File: config.mk
export PLATFORM = asap7
export DESIGN_NAME = datapath_rr_arbiter
export DESIGN_NICKNAME = d
export VERILOG_FILES = /design/src/rtl/datapath_rr_arbiter.sv
export SDC_FILE = /design/constraint.sdc
export NUM_CORES = 1
export LEC_CHECK = 0
export ABC_AREA = 1
export BUFFER_PORTS_ARGS = -buffer_cell BUFx2_ASAP7_75t_R
export CAP_MARGIN = 20
export CORE_MARGIN = 1
export CORE_UTILIZATION = 35
export CORNER = TC
export DETAILED_ROUTE_END_ITERATION = 6
export SKIP_LAST_GASP = 1
export SLEW_MARGIN = 20
export SYNTH_ARGS = -nofsm -noshare
export SYNTH_HDL_FRONTEND = slang
export SYNTH_SLANG_ARGS = --single-unit
File: constraint.sdc
# times in ps, capacitances in fF
create_clock -name clk -period 570 [get_ports clk]
set_clock_uncertainty 20 [all_clocks]
set_input_delay 114 -clock clk [delete_from_list [all_inputs] [get_ports clk]]
set_output_delay 114 -clock clk [all_outputs]
set_load 2 [all_outputs]
File: src/rtl/datapath_rr_arbiter.sv
// Round-robin sequencer that shares one registered datapath among NUM_REQ requesters.
// Define DP_ARB_PRIO_EN to give requester 0 absolute priority over the rotation.
module datapath_rr_arbiter #(
  parameter  int NUM_REQ    = 4,
  parameter  int DATA_WIDTH = 32,
  parameter  int ADDR_WIDTH = 16,
  parameter  int DP_LATENCY = 1,
  localparam int ID_W       = $clog2(NUM_REQ)
) (
  input  logic                         clk,
  input  logic                         rst_n,
  input  logic [NUM_REQ-1:0]           req_valid,
  output logic [NUM_REQ-1:0]           req_ready,
  input  logic [NUM_REQ*DATA_WIDTH-1:0] req_a,
  input  logic [NUM_REQ*DATA_WIDTH-1:0] req_b,
  input  logic [NUM_REQ*4-1:0]         req_op,
  input  logic [NUM_REQ*ADDR_WIDTH-1:0] req_addr,
  output logic [DATA_WIDTH-1:0]        dp_a,
  output logic [DATA_WIDTH-1:0]        dp_b,
  output logic [3:0]                   dp_op,
  output logic [ADDR_WIDTH-1:0]        dp_addr,
  input  logic [DATA_WIDTH-1:0]        dp_result,
  input  logic [ADDR_WIDTH-1:0]        dp_addr_out,
  output logic                         rsp_valid,
  input  logic                         rsp_ready,
  output logic [ID_W-1:0]              rsp_id,
  output logic [DATA_WIDTH-1:0]        rsp_data,
  output logic [ADDR_WIDTH-1:0]        rsp_addr,
  output logic                         busy
);

  localparam int CNT_W = $clog2(DP_LATENCY + 1);
  localparam logic [ID_W-1:0] LAST_ID = ID_W'(NUM_REQ - 1);
  localparam logic [ID_W:0]   NREQ    = (ID_W + 1)'(NUM_REQ);

  typedef enum logic [1:0] {
    IDLE,
    EXEC,
    RESP
  } state_t;

  state_t state_q, state_d;

  logic [ID_W-1:0]        rr_ptr;
  logic [CNT_W-1:0]       cnt;
  logic [2*NUM_REQ-1:0]   dbl;
  logic [NUM_REQ-1:0]     rot;
  logic [NUM_REQ-1:0]     gnt_oh;
  logic [ID_W-1:0]        off;
  logic [ID_W:0]          sum;
  logic [ID_W-1:0]        gnt;
  logic                   found;
  logic                   accept;
  logic [DATA_WIDTH-1:0]  a_sel;
  logic [DATA_WIDTH-1:0]  b_sel;
  logic [3:0]             op_sel;
  logic [ADDR_WIDTH-1:0]  addr_sel;

  // Rotate so rr_ptr sits at bit 0, find the lowest set bit, rotate back.
  always_comb begin : arb
    dbl   = {req_valid, req_valid} >> rr_ptr;
    rot   = dbl[NUM_REQ-1:0];
    found = 1'b0;
    off   = '0;
    for (int k = NUM_REQ - 1; k >= 0; k--) begin
      if (rot[k]) begin
        found = 1'b1;
        off   = ID_W'(k);
      end
    end
    sum = {1'b0, rr_ptr} + {1'b0, off};
    if (sum >= NREQ) sum = sum - NREQ;
    gnt = sum[ID_W-1:0];
`ifdef DP_ARB_PRIO_EN
    if (req_valid[0]) gnt = '0;
`endif
  end

  always_comb begin : sel
    gnt_oh   = '0;
    a_sel    = '0;
    b_sel    = '0;
    op_sel   = '0;
    addr_sel = '0;
    for (int i = 0; i < NUM_REQ; i++) begin
      if (gnt == ID_W'(i)) begin
        gnt_oh[i] = found;
        a_sel     = req_a[i*DATA_WIDTH +: DATA_WIDTH];
        b_sel     = req_b[i*DATA_WIDTH +: DATA_WIDTH];
        op_sel    = req_op[i*4 +: 4];
        addr_sel  = req_addr[i*ADDR_WIDTH +: ADDR_WIDTH];
      end
    end
  end

  assign accept    = (state_q == IDLE) && found;
  assign req_ready = (state_q == IDLE && rst_n) ? gnt_oh : '0;
  assign busy      = (state_q != IDLE);
  assign rsp_valid = (state_q == RESP);

  always_comb begin : fsm
    state_d = state_q;
    unique case (state_q)
      IDLE:    if (found) state_d = EXEC;
      EXEC:    if (cnt == '0) state_d = RESP;
      RESP:    if (rsp_ready) state_d = IDLE;
      default: state_d = IDLE;
    endcase
  end

  always_ff @(posedge clk or negedge rst_n) begin
    if (!rst_n) state_q <= IDLE;
    else        state_q <= state_d;
  end

  always_ff @(posedge clk or negedge rst_n) begin
    if (!rst_n) begin
      rr_ptr   <= '0;
      cnt      <= '0;
      dp_a     <= '0;
      dp_b     <= '0;
      dp_op    <= '0;
      dp_addr  <= '0;
      rsp_id   <= '0;
      rsp_data <= '0;
      rsp_addr <= '0;
    end else if (accept) begin
      dp_a    <= a_sel;
      dp_b    <= b_sel;
      dp_op   <= op_sel;
      dp_addr <= addr_sel;
      rsp_id  <= gnt;
      rr_ptr  <= (gnt == LAST_ID) ? '0 : gnt + ID_W'(1);
      cnt     <= CNT_W'(DP_LATENCY);
    end else if (state_q == EXEC) begin
      if (cnt == '0) begin
        rsp_data <= dp_result;
        rsp_addr <= dp_addr_out;
      end else begin
        cnt <= cnt - CNT_W'(1);
      end
    end
  end

endmodule
File: asap7_excerpts/config.mk
# From asap7/config.mk (excerpt)
# The design's config.mk overrides what is set with ?=.
export DONT_USE_CELLS          = *x1p*_ASAP7* *xp*_ASAP7*
export DONT_USE_CELLS          += SDF* ICG*
export IO_PLACER_H             ?= M4
export IO_PLACER_V             ?= M5
export PLACE_DENSITY ?= 0.60
export MIN_ROUTING_LAYER       ?= M2
export MIN_CLK_ROUTING_LAYER   ?= M4
export MAX_ROUTING_LAYER       ?= M7
File: asap7_excerpts/tech.lef
# From asap7/lef/asap7_tech_1x_201209.lef (excerpt)
LAYER M2
  TYPE ROUTING ;
  DIRECTION HORIZONTAL ;
  WIDTH 0.018 ;
  PITCH 0.045 0.036 ;
END M2
LAYER M3
  TYPE ROUTING ;
  DIRECTION VERTICAL ;
  PITCH 0.036 ;
  WIDTH 0.018 ;
END M3
LAYER M4
  TYPE ROUTING ;
  DIRECTION HORIZONTAL ;
  PITCH 0.048 ;
  WIDTH 0.024 ;
END M4
LAYER M5
  TYPE ROUTING ;
  DIRECTION VERTICAL ;
  PITCH 0.048 ;
  WIDTH 0.024 ;
END M5
LAYER M6
  TYPE ROUTING ;
  DIRECTION HORIZONTAL ;
  PITCH 0.064 ;
  WIDTH 0.032 ;
END M6
LAYER M7
  TYPE ROUTING ;
  DIRECTION VERTICAL ;
  PITCH 0.064 ;
  WIDTH 0.032 ;
  TYPE ROUTING ;
  DIRECTION VERTICAL ;
END M7
# From asap7/lef/asap7sc7p5t_28_R_1x_220121a.lef (excerpt)
SITE asap7sc7p5t
  CLASS CORE ;
  SIZE 0.054 BY 0.270 ;
END asap7sc7p5t
File: asap7_excerpts/setRC.tcl
# From asap7/setRC.tcl (excerpt)
# kohm/um and fF/um, for estimates until the routed wires are extracted.
set_layer_rc -layer M2 -resistance 4.62311E-02 -capacitance 1.84542E-01
set_layer_rc -layer M3 -resistance 3.63251E-02 -capacitance 1.53955E-01
set_layer_rc -layer M4 -resistance 2.03083E-02 -capacitance 1.89434E-01
set_layer_rc -layer M5 -resistance 1.93005E-02 -capacitance 1.71593E-01
set_layer_rc -layer M6 -resistance 1.18619E-02 -capacitance 1.76146E-01
set_layer_rc -layer M7 -resistance 1.25311E-02 -capacitance 1.47030E-01
set_wire_rc -signal -resistance 3.23151E-02 -capacitance 1.73323E-01
set_wire_rc -clock -resistance 5.13971E-02 -capacitance 1.44549E-01
File: asap7_excerpts/cells.lib
/* An excerpt, not the whole library; the values are those that the flow read. It holds, for a
   selection of cell families, the type with the most total area after synthesis (run 1). It also
   covers part of the worst setup path after layout (run 1). Delay tables are given for some arcs of
   that path, cut to the rows and columns near its slews and loads. Units and nominal conditions,
   the same in each file, are given once. Everything else is left out. */
/* asap7/lib/NLDM/asap7sc7p5t_AO_RVT_TT_nldm_211120.lib.gz */
library (asap7sc7p5t_AO_RVT_TT_nldm_211120) {
  delay_model : table_lookup;
  capacitive_load_unit (1,ff);
  leakage_power_unit : "1pW";
  time_unit : "1ps";
  voltage_unit : "1V";
  nom_temperature : 25;
  nom_voltage : 0.7;
  operating_conditions (PVT_0P7V_25C) {
    process : 1;
    temperature : 25;
    voltage : 0.7;
  }
  cell (AOI21x1_ASAP7_75t_R) {
    area : 0.11664;
    leakage_power () {
      value : 126.959;
    }
    pin (Y) {
      direction : output;
      function : "(!A1 * !B) + (!A2 * !B)";
    }
    pin (A1) {
      direction : input;
      capacitance : 1.11252;
      rise_capacitance : 1.09883;
      fall_capacitance : 1.11252;
    }
    pin (A2) {
      direction : input;
      capacitance : 0.963289;
      rise_capacitance : 0.963289;
      fall_capacitance : 0.962465;
    }
    pin (B) {
      direction : input;
      capacitance : 1.13437;
      rise_capacitance : 1.13437;
      fall_capacitance : 1.1324;
    }
  }
}
/* asap7/lib/NLDM/asap7sc7p5t_OA_RVT_TT_nldm_211120.lib.gz */
library (asap7sc7p5t_OA_RVT_TT_nldm_211120) {
  lu_table_template (delay_template_7x7_x1) {
    variable_1 : input_net_transition;
    variable_2 : total_output_net_capacitance;
  }
  cell (OAI21x1_ASAP7_75t_R) {
    area : 0.11664;
    leakage_power () {
      value : 140.085;
    }
    pin (Y) {
      direction : output;
      function : "(!A1 * !A2) + (!B)";
      timing () {
        related_pin : "A1";
        timing_sense : negative_unate;
        timing_type : combinational;
        cell_fall (delay_template_7x7_x1) {
          index_1 ("5, 10, 20");
          index_2 ("0.72, 1.44, 2.88");
          values ( \
            "7.64595, 9.78613, 13.9435", \
            "8.78214, 10.9496, 15.1471", \
            "10.4612, 12.9974, 17.48" \
          );
        }
      }
    }
    pin (A1) {
      direction : input;
      capacitance : 1.1124;
      rise_capacitance : 1.1124;
      fall_capacitance : 1.09705;
    }
    pin (A2) {
      direction : input;
      capacitance : 0.952497;
      rise_capacitance : 0.952497;
      fall_capacitance : 0.952422;
    }
    pin (B) {
      direction : input;
      capacitance : 1.25069;
      rise_capacitance : 1.24855;
      fall_capacitance : 1.25069;
    }
  }
}
/* asap7/lib/NLDM/asap7sc7p5t_SEQ_RVT_TT_nldm_220123.lib */
library (asap7sc7p5t_SEQ_RVT_TT_nldm_220123) {
  lu_table_template (delay_template_7x7) {
    variable_1 : input_net_transition;
    variable_2 : total_output_net_capacitance;
  }
  cell (DFFASRHQNx1_ASAP7_75t_R) {
    area : 0.37908;
    leakage_power () {
      value : 288.555;
    }
    pin (QN) {
      direction : output;
      function : "IQN";
      timing () {
        related_pin : "CLK";
        timing_sense : non_unate;
        timing_type : rising_edge;
        cell_rise (delay_template_7x7) {
          index_1 ("10, 20");
          index_2 ("2.88, 5.76, 11.52");
          values ( \
            "66.7304, 80.8384, 105.117", \
            "70.0939, 84.197, 108.496" \
          );
        }
      }
    }
    pin (CLK) {
      direction : input;
      capacitance : 0.462899;
      rise_capacitance : 0.462899;
      fall_capacitance : 0.461096;
    }
    pin (D) {
      direction : input;
      capacitance : 0.561679;
      rise_capacitance : 0.561679;
      fall_capacitance : 0.558755;
    }
    pin (RESETN) {
      direction : input;
      capacitance : 0.73979;
      rise_capacitance : 0.73979;
      fall_capacitance : 0.737324;
    }
    pin (SETN) {
      direction : input;
      capacitance : 1.07945;
      rise_capacitance : 1.07724;
      fall_capacitance : 1.07945;
    }
    ff (IQN,IQNN) {
      clear : "!SETN";
      clocked_on : "CLK";
      next_state : "!D";
      preset : "!RESETN";
    }
  }
}
/* asap7/lib/NLDM/asap7sc7p5t_SIMPLE_RVT_TT_nldm_211120.lib.gz */
library (asap7sc7p5t_SIMPLE_RVT_TT_nldm_211120) {
  lu_table_template (delay_template_7x7_x1) {
    variable_1 : input_net_transition;
    variable_2 : total_output_net_capacitance;
  }
  cell (AND2x2_ASAP7_75t_R) {
    area : 0.08748;
    pin (Y) {
      direction : output;
      function : "(A * B)";
      timing () {
        related_pin : "A";
        timing_sense : positive_unate;
        timing_type : combinational;
        cell_rise (delay_template_7x7_x1) {
          index_1 ("20, 40");
          index_2 ("1.44, 2.88");
          values ( \
            "23.1758, 26.7769", \
            "27.0086, 30.6699" \
          );
        }
      }
    }
    pin (A) {
      direction : input;
      capacitance : 0.483326;
      rise_capacitance : 0.483326;
      fall_capacitance : 0.470103;
    }
    pin (B) {
      direction : input;
      capacitance : 0.526322;
      rise_capacitance : 0.526025;
      fall_capacitance : 0.526322;
    }
  }
  cell (NAND2x1_ASAP7_75t_R) {
    area : 0.08748;
    pin (Y) {
      direction : output;
      function : "(!A) + (!B)";
      timing () {
        related_pin : "A";
        timing_sense : negative_unate;
        timing_type : combinational;
        cell_rise (delay_template_7x7_x1) {
          index_1 ("5, 10, 20, 40");
          index_2 ("0.72, 1.44, 2.88, 5.76, 11.52");
          values ( \
            "10.3771, 13.3413, 19.1228, 30.5845, 53.379", \
            "12.0925, 15.154, 20.9162, 32.3863, 55.2153", \
            "15.7507, 18.7545, 24.5881, 36.0576, 58.8838", \
            "21.3315, 25.3203, 32.1452, 43.7216, 66.2966" \
          );
        }
      }
    }
    pin (A) {
      direction : input;
      capacitance : 0.990183;
      rise_capacitance : 0.990183;
      fall_capacitance : 0.953971;
    }
    pin (B) {
      direction : input;
      capacitance : 0.990331;
      rise_capacitance : 0.988843;
      fall_capacitance : 0.990331;
    }
  }
  cell (NOR2x1_ASAP7_75t_R) {
    area : 0.08748;
    leakage_power () {
      value : 82.0628;
    }
    pin (Y) {
      direction : output;
      function : "(!A * !B)";
      timing () {
        related_pin : "A";
        timing_sense : negative_unate;
        timing_type : combinational;
        cell_rise (delay_template_7x7_x1) {
          index_1 ("20, 40");
          index_2 ("0.72, 1.44, 2.88");
          values ( \
            "13.4771, 16.6966, 22.4117", \
            "16.7342, 20.6124, 27.3509" \
          );
        }
      }
    }
    pin (A) {
      direction : input;
      capacitance : 1.00136;
      rise_capacitance : 0.963743;
      fall_capacitance : 1.00136;
    }
    pin (B) {
      direction : input;
      capacitance : 1.01718;
      rise_capacitance : 1.01718;
      fall_capacitance : 1.01471;
    }
  }
}
# == Use of the excerpt's cells after synthesis (run 1) ==
# synth_cell_usage
lib_cell,count,total_area_um2
DFFASRHQNx1,139,52.692
NOR2x1,209,18.283
AOI21x1,121,14.113
OAI21x1,118,13.764
AND2x2,27,2.362
NAND2x1,14,1.225
other types (16),527,39.920
all cells,1155,142.359

# == Cell delays on the worst setup path of the routed design (run 1) ==
# With extracted wires. A load is pins plus wire; the timer also models wire resistance, so a delay can differ from the table's value at that load.
# layout_launch
kind,reg2out
launch_clock_arrival_ps,86.0
# layout_arcs
lib_cell,pins,edge_in_out,input_wire_delay_ps,input_transition_ps,fanout,load_fF,cell_delay_ps
DFFASRHQNx1,CLK -> QN,rise -> rise,0.0,15.5,3,4.29,75.2
BUFx6f,A -> Y,rise -> rise,0.5,53.1,6,9.79,31.3
AND2x2,A -> Y,rise -> rise,2.5,22.7,2,2.34,25.9
OAI21x1,A1 -> Y,rise -> fall,0.1,16.0,1,1.01,10.7
NAND2x1,A -> Y,fall -> rise,0.1,20.5,2,3.25,26.1
NOR2x2,A -> Y,rise -> fall,0.3,36.7,4,4.75,24.6
BUFx3,A -> Y,fall -> fall,0.3,27.5,1,1.04,23.7
NAND2x1,A -> Y,fall -> rise,0.1,7.6,1,0.87,11.9
AND2x2,B -> Y,rise -> rise,0.1,14.2,6,7.31,34.5
NAND2x2,B -> Y,rise -> fall,1.9,39.4,2,2.31,15.3
NOR2x1,A -> Y,fall -> rise,0.3,27.4,1,1.64,18.9
BUFx2,A -> Y,rise -> rise,0.4,22.7,1,2.21,24.6
# layout_path_end
arrival_ps,415.6
required_time_ps,436.0
setup_slack_ps,20.4

==> impl_metrics.toml, run 1 <==
[critical_path]
max_stage_delay_ps = 75
crit_chain = "BUFx6f, AND2x2, OAI21x1, NAND2x1, NOR2x2, BUFx3, NAND2x1, AND2x2, NAND2x2, NOR2x1, BUFx2"
critPathMaxFanout = 6
worst_path_max_delay_cell = "DFFASRHQNx1"
r2r-start = "rr_ptr[0]"
worst-path-stages = 11
startpoint_type = "flip-flop"
reg2reg_to = "dp_a[5]"
crit_path_end = "req_ready[3]"
end_kind = "output port"
worstRegToRegCells = 11
required_ps = 436
crit_type = "flip-flop to output port"
crit_start = "rr_ptr[0]"
arrival_ps = 416
path_buf_inv = 3
crit_family = "simple AND/OR/NAND/NOR gates"
rrSetupSlack_ps = 42

[global_routing]
gr-total-overflow = 0
grt_start_max_net_pins = 97
grt_pass1_vias = 12200
track_usage_pct = 11.0
grt_pass1_wl_um = 6670

[timing]
fin_setup_tns_ps = 0
period_minus_slack_ps = 550
fin_crit_sh_pct = 96.4
slew_headroom_pct = -4.02
setup-violations-final = 0
fin_ws_ps = 20.4
worstMarginPinSlew_ps = 333
hold_viol_final = 0
finalMaxSlewViolations = 18
max_freq_mhz = 1820

[clocking]
cts_hold_buf = 0
numCtsBuffers = 17
htreeDepth = 4
clk_path_buf_depth = 2
clockRootBuffer = "BUFx4"
path_clk_slew_ps = 15
tritoncts = "done"
clock-sinks = 139
clock_latency_ps = 87

[floorplan]
pin_count = 531
die_area_um2 = 491
start_util_pct = 35.5
die_height_um = 22.2
die_w_um = 22.2
num_rows = 74
core-area_um2 = 401

[synthesis]
ys_types = 22
synth_seq_cells = 139
synthTopCellsByArea = "DFFASRHQNx1 (37%), NOR2x1 (13%), AOI21x1 (9.9%)"
syn_area_per_cell_um2 = 0.123
syn-instance-count = 1155
yosysTopAreaCell = "DFFASRHQNx1"
synth_warnings = 1
seq_area_frac_synth_pct = 37.0
syn_area_um2 = 142
yosysTopAreaCellShare_pct = 37.0

[place]
port_buffers = 530
dp_worst_setup_slack_ps = 62.5
place.gp.congestion = 0.586
dp_hpwl_um = 3410

[drt]
drc = 0
wl_m3_um = 1910
postRouteAntennaNets = 0
wirelength_um = 4550
firstDrtPassIters = 4
wl_m2_um = 1570
wl_per_cell_um = 2.32
via_per_inst = 6.51
vias = 12700
dr_wl_m4_um = 682
drt_iter0_drc = 223

[outcome]
outcome = "complete, but fails checks"
violations = "slew limit"

[final_layout]
drive_gt1_share_pct = 35.3
fillers = 2279
multi_input_area_um2 = 72.8
syn2layout_area_growth_pct = 37.1
nets = 2187
ff_latch_area_um2 = 52.7
diodes = 0
final_util_pct = 48.6

[flow_run]
maxCapViolCount = 0

[hold_path]
hold_class = "input port to async pin"
stage by stage:
stage	area, um2	hold WS (ps)	std cells
detailed placement	186	39.4	1908
floorplan	148	36.2	1293
global route	195	18.1	1957
CTS	192	19.3	1940
finish	195	21.9	1957
global placement	186	39.2	1908
sequential cells by signal, summed over array words and instances, names as in the netlist:
register  cells
rr_ptr        2
rsp_addr     16
dp_addr      16
rsp_id        2
dp_a         32
dp_op         4
state_q       2
rsp_data     32
cnt           1
dp_b         32
logic make-up after synthesis:
logic type | Yosys count | share of synthesized area [%]
buffers and inverters | 315 | 12.1
other | 1 | 0.0307
flip-flops | 139 | 37.0
AO/OA/AOI/OAI | 354 | 29.2
AND/OR/NAND/NOR | 346 | 21.6
layout make-up:
class / count / area share, %
clock buffer: 21 / 2.13
clock inverter: 11 / 0.516
inverter: 236 / 5.34
multi-input combinational: 700 / 37.3
sequential: 139 / 27.0
tap: 148 / 2.21
tie: 139 / 3.12
timing repair buffer: 563 / 22.4
cells in the final DEF (no fill, tap or decap), types with 3 or more instances in the layout:
cell type	count
AND2x2	27
AND3x1	88
AO21x1	52
AOI21x1	121
AOI22x1	63
BUFx10	21
BUFx2	527
BUFx24	4
BUFx3	22
BUFx6f	7
DFFASRHQNx1	139
INVx1	230
INVx2	5
INVx3	3
INVx4	6
NAND2x1	9
NAND2x2	6
NOR2x1	209
NOR2x2	3
OAI21x1	118
TIEHIx1	139
worst register-to-register path, stage by stage (launching register included):
cell and delay [ps]:
DFFASRHQNx1 75, BUFx6f 32, AND2x2 28, OAI21x1 11, NAND2x1 26, NOR2x2 25, BUFx3 24, NAND2x1 12
AND2x2 35, BUFx10 49, NOR2x1 148, AOI21x1 22
routing by layer:
layer | part of all wire, % | GRT usage, % | up-vias
M1 | - | - | 4811
M2 | 34 | 23.2 | 6629
M3 | 42 | 19.3 | 963
M4 | 15 | 6.65 | 328
M5 | 8.5 | 5.76 | 4
M6 | 0 | 0 | 0
M7 | 0 | 0 | -
worst min-delay path by stage:
stage	startpoint	endpoint	slack (ps)	cells past startpoint
after floorplan	rsp_id[0]	rsp_id[0]	36	1
after global placement	rsp_id[0]	rsp_id[0]	39	1
after detailed placement	rsp_id[0]	rsp_id[0]	39	1
after CTS	req_a[84]	dp_a[20]	19	3
after global routing	req_b[84]	dp_b[20]	18	3
final	rst_n	rsp_data[8]	22	1
Yosys cell counts, drive strengths merged:
master and instances:
NAND3 1, NAND2 15, TIEHI 1, AND2 27, INV 236, AO21 52, NOR3 3, AND3 88
BUF 79, AOI21 121, NOR2 212, AOI22 63, OAI21 118, DFFASRHQN 139
repair_timing:
item	CTS	global route
setup endpoints to repair	2	4
gates cloned	0	1
pin swaps	0	14
resized for setup	2	13
setup buffers	0	12
Power of run 1 is left out: the tool's default activity adds up to more than one toggle a clock period on the data nets, which glitch-free logic cannot reach.
==> run 2: changes to the inputs <==
Settings changed: BUFFER_PORTS_ARGS -buffer_cell BUFx2_ASAP7_75t_R to -buffer_cell BUFx3_ASAP7_75t_R, CORE_ASPECT_RATIO from default to 0.7, GPL_TIMING_DRIVEN from default to 0.
==> impl_metrics.toml, run 2 (same netlist as run 1, synthesis figures left out) <==
[critical_path]
arrival_ps = 419
end_kind = "output port"
critPathMaxFanout = 10
crit_chain = "BUFx6f, BUFx6f, NAND2x2, INVx1, OAI21x1, NAND2x1, NOR2x2, BUFx6f, NOR3x2, OAI21x1, AOI21x1, INVx3, BUFx12f, NOR2x1, BUFx3"
reg2reg_to = "dp_a[27]"
worst_path_max_delay_cell = "DFFASRHQNx1"
r2r-start = "rr_ptr[0]"
worstRegToRegCells = 15
startpoint_type = "flip-flop"
max_stage_delay_ps = 59
crit_family = "buffers and inverters"
required_ps = 436
path_buf_inv = 7
cpMostUsedCell = "BUFx6f"
rrSetupSlack_ps = 99
crit_type = "flip-flop to output port"

[clocking]
clock-sinks = 139
htreeDepth = 4
clock_latency_ps = 78
clk_path_buf_depth = 2
cts_hold_buf = 0
numCtsBuffers = 17
tritoncts = "done"
clockRootBuffer = "BUFx8"
path_clk_slew_ps = 14

[timing]
period_minus_slack_ps = 553
setup-violations-final = 0
fin_crit_sh_pct = 97.0
hold_viol_final = 0
finalMaxSlewViolations = 0
slew_headroom_pct = 61.6
max_freq_mhz = 1810
worstMarginPinSlew_ps = 123
rsz0062_at_grt = "false"
timing.hold.ws_ps = 15.8

[drt]
via_per_inst = 6.53
wl_per_cell_um = 2.52
drc = 0
postRouteAntennaNets = 0
vias = 13100
drt_iter0_drc = 171
wirelength_um = 5040
firstDrtPassIters = 6

[global_routing]
gr-total-overflow = 0
grt_start_max_net_pins = 44
track_usage_pct = 12.2
grt_pass1_wl_um = 7300
grt_pass1_vias = 12500

[final_layout]
fin_cells = 2003
reg_top3 = "dp_a: 32 flops, dp_b: 32 flops, rsp_data: 32 flops"
diodes = 0
drive_gt1_share_pct = 37.7
final_area_um2 = 211
final_util_pct = 52.5
nets = 2257
layout_common_cells = "BUFx3 (562), INVx1 (231), NOR2x1 (209)"
layout_commonest_cell = "BUFx3"
fillers = 2308
syn2layout_area_growth_pct = 48.2

[floorplan]
pin_count = 531
die_height_um = 18.9
num_rows = 62
core-area_um2 = 402
die_w_um = 26.1
start_util_pct = 35.4
die_area_um2 = 493

[place]
port_buffers = 530
placedCellCount = 1950
dp_hpwl_um = 4110
place.gp.congestion = 0.609
placed_area_um2 = 199

[hold_path]
hold_class = "input port to async pin"

[flow_run]
maxCapViolCount = 0

[outcome]
outcome = "complete, no violations"
==> run 2: cell count changes in the layout (fill, tap and decap cells not counted), moves of 5 or more <==
cell,previous run,this run
BUFx3,22,562
BUFx2,527,42
BUFx10,21,2
BUFx16f,0,18
BUFx6f,7,14
BUFx5,0,5
INVx4,6,1
==> run 2: area by class of cell <==
type / count / area, um2 / share of cell area, %
plain buffers: 77 / 7.12 / 3.37
clock inverters: 14 / 2.89 / 1.37
well taps: 124 / 3.62 / 1.71
multi-input cells: 700 / 72.9 / 34.5
repair buffers: 556 / 49.8 / 23.6
flip-flops and latches: 139 / 52.7 / 25.0
clock buffers: 18 / 5.51 / 2.61
tie cells: 139 / 6.08 / 2.88
inverters: 236 / 10.4 / 4.94
==> run 2: worst max-delay path by stage <==
stage,cells after the start,startpoint,end,slack [ps]
2_1_floorplan,12,req_valid[2],req_ready[0],71
3_3_place_gp,14,req_valid[2],req_ready[0],-4
3_5_place_dp,14,req_valid[2],req_ready[0],-2
4_1_cts,12,rr_ptr[0],req_ready[2],-0.3
5_1_grt,14,rr_ptr[0],req_ready[2],2
6_report,15,rr_ptr[0],req_ready[2],17
==> run 2: stage by stage <==
step / setup TNS (ps) / setup WS (ps)
2_1_floorplan: 0 / 70.8
3_3_place_gp: -4.75 / -3.98
3_5_place_dp: -4.52 / -2.31
4_1_cts: -0.254 / -0.254
5_1_grt: 0 / 2.27
6_report: 0 / 16.9
==> run 2: per-layer routing <==
layer / global-route usage [%] / vias to the layer above / routed length (um)
M1: - / 4951 / -
M3: 20.5 / 936 / 2060
M6: 0 / 2 / 0
M5: 8.05 / 4 / 551
M4: 6.22 / 404 / 617
M2: 26.2 / 6784 / 1810
M7: 0 / - / 3
==> run 2: repair_timing <==
item | CTS | global route
setup buffers | 12 | 10
pin swaps | 4 | 13
gates cloned | 1 | 0
resized for setup | 15 | 14
endpoints found under the setup margin | 4 | 4
hold endpoints to repair | 0 | 0
Power of run 2 is left out for the same reason.
==> run 3: changes to the inputs <==
Settings changed: CORE_UTILIZATION 35 to 45, PLACE_DENSITY from default to 0.77.
==> impl_metrics.toml, run 3 (same netlist as run 1, synthesis figures left out) <==
[critical_path]
crit_start = "rr_ptr[0]"
reg2reg_to = "dp_a[25]"
required_ps = 436
rrSetupSlack_ps = 79
arrival_ps = 426
crit_path_end = "req_ready[2]"
worstRegToRegCells = 14
critPathMaxFanout = 5
worst_path_max_delay_cell = "DFFASRHQNx1"
crit_type = "flip-flop to output port"
startpoint_type = "flip-flop"
max_stage_delay_ps = 83
cpMostUsedCell = "BUFx3"
r2r-start = "rr_ptr[0]"
crit_chain = "BUFx6f, AND2x2, OAI21x1, NAND2x1, AOI21x1, NOR3x1, BUFx3, BUFx3, OAI21x1, AOI21x1, INVx4, NOR2x1, BUFx3"
end_kind = "output port"

[drt]
drc = 0
drt_iter0_drc = 194
wl_per_cell_um = 2.45
wirelength_um = 4880
firstDrtPassIters = 4
via_per_inst = 6.71
postRouteAntennaNets = 0
vias = 13300

[final_layout]
nets = 2260
layout_commonest_cell = "BUFx3"
syn2layout_area_growth_pct = 46.8
layout_common_cells = "BUFx3 (570), INVx1 (230), NOR2x1 (207)"
fillers = 1700
diodes = 0
reg_top3 = "dp_a: 32 flops, dp_b: 32 flops, rsp_data: 32 flops"
final_area_um2 = 209
drive_gt1_share_pct = 38.2

[floorplan]
num_rows = 54
pin_count = 531
core-area_um2 = 309
start_util_pct = 46.0
die_height_um = 16.9
die_w_um = 23.3
die_area_um2 = 393

[timing]
timing.hold.ws_ps = 14.3
worstMarginPinSlew_ps = 110
max_freq_mhz = 1790
rsz0062_at_grt = "true"
fin_crit_sh_pct = 98.2
slew_headroom_pct = 65.6
setup-violations-final = 0
finalMaxSlewViolations = 0
hold_viol_final = 0
period_minus_slack_ps = 560

[place]
place.gp.congestion = 0.610
placed_area_um2 = 199
port_buffers = 530
dp_hpwl_um = 3990

[global_routing]
grt_pass1_vias = 12700
grt_pass1_wl_um = 7060
grt_start_max_net_pins = 56
track_usage_pct = 14.8
gr-total-overflow = 0

[flow_run]
maxCapViolCount = 0

[hold_path]
hold_class = "input port to async pin"

[clocking]
numCtsBuffers = 17
path_clk_slew_ps = 18
htreeDepth = 4
tritoncts = "done"
clock-sinks = 139
clk_path_buf_depth = 2
cts_hold_buf = 0
clockRootBuffer = "BUFx4"
clock_latency_ps = 86

[outcome]
outcome = "complete, no violations"
==> run 3: stage by stage <==
stage	utilization, %	setup slack (ps)	cells	TNS (ps)
finish	67.5	10.1	1990	0
global route	67.5	-6.52	1990	-12.6
CTS	66.7	0.0401	1974	0
detailed placement	64.3	0.312	1933	0
global placement	64.0	2.73	1931	0
floorplan	-	70.8	1293	0
==> run 3: worst min path at each step <==
stage	to	cells after the start	slack, ps	startpoint
2_1_floorplan	rsp_id[0]	1	36	rsp_id[0]
3_3_place_gp	rsp_id[0]	1	38	rsp_id[0]
3_5_place_dp	rsp_id[0]	1	40	rsp_id[0]
4_1_cts	dp_a[13]	1	10	rst_n
5_1_grt	dp_a[13]	1	6	rst_n
6_report	dp_a[13]	1	14	rst_n
==> run 3: timing repair <==
action                                  4_1_cts  5_1_grt
gates cloned                                  1        0
endpoints found under the setup margin        4        4
gates resized for setup                      13       22
setup buffers                                11       17
pin swaps                                     4       21
==> run 3: cell type report <==
class	instances	area [um2]	area share, %
multi-input combinational	700	73.4	35.1
sequential	139	52.7	25.2
clock inverter	15	3.00	1.44
buffer	75	6.74	3.22
tie	139	6.08	2.91
clock buffer	17	3.37	1.61
tap	108	3.15	1.51
inverter	236	10.5	5.00
timing repair buffer	561	50.0	23.9
==> run 3: critical path, delay by kind of cell (launching register included) <==
family / cells / cell delay, ps
DFF: 1 / 83
AOI/OAI and AO/OA: 4 / 59
buffers and inverters: 5 / 115
and+or+nand+nor: 4 / 79
==> run 3: per-layer routing <==
layer / share of wire, % / track usage [%] / wire [um] / vias to the layer above
M2: 32 / 31.6 / 1570 / 6816
M1: - / - / - / 4956
M6: 0 / 0 / 0 / 2
M4: 18 / 9.26 / 859 / 380
M3: 40 / 24.8 / 1950 / 1187
M5: 10 / 8.79 / 504 / 4
M7: 0.020 / 0 / 1 / -
Power of run 3 is left out for the same reason.
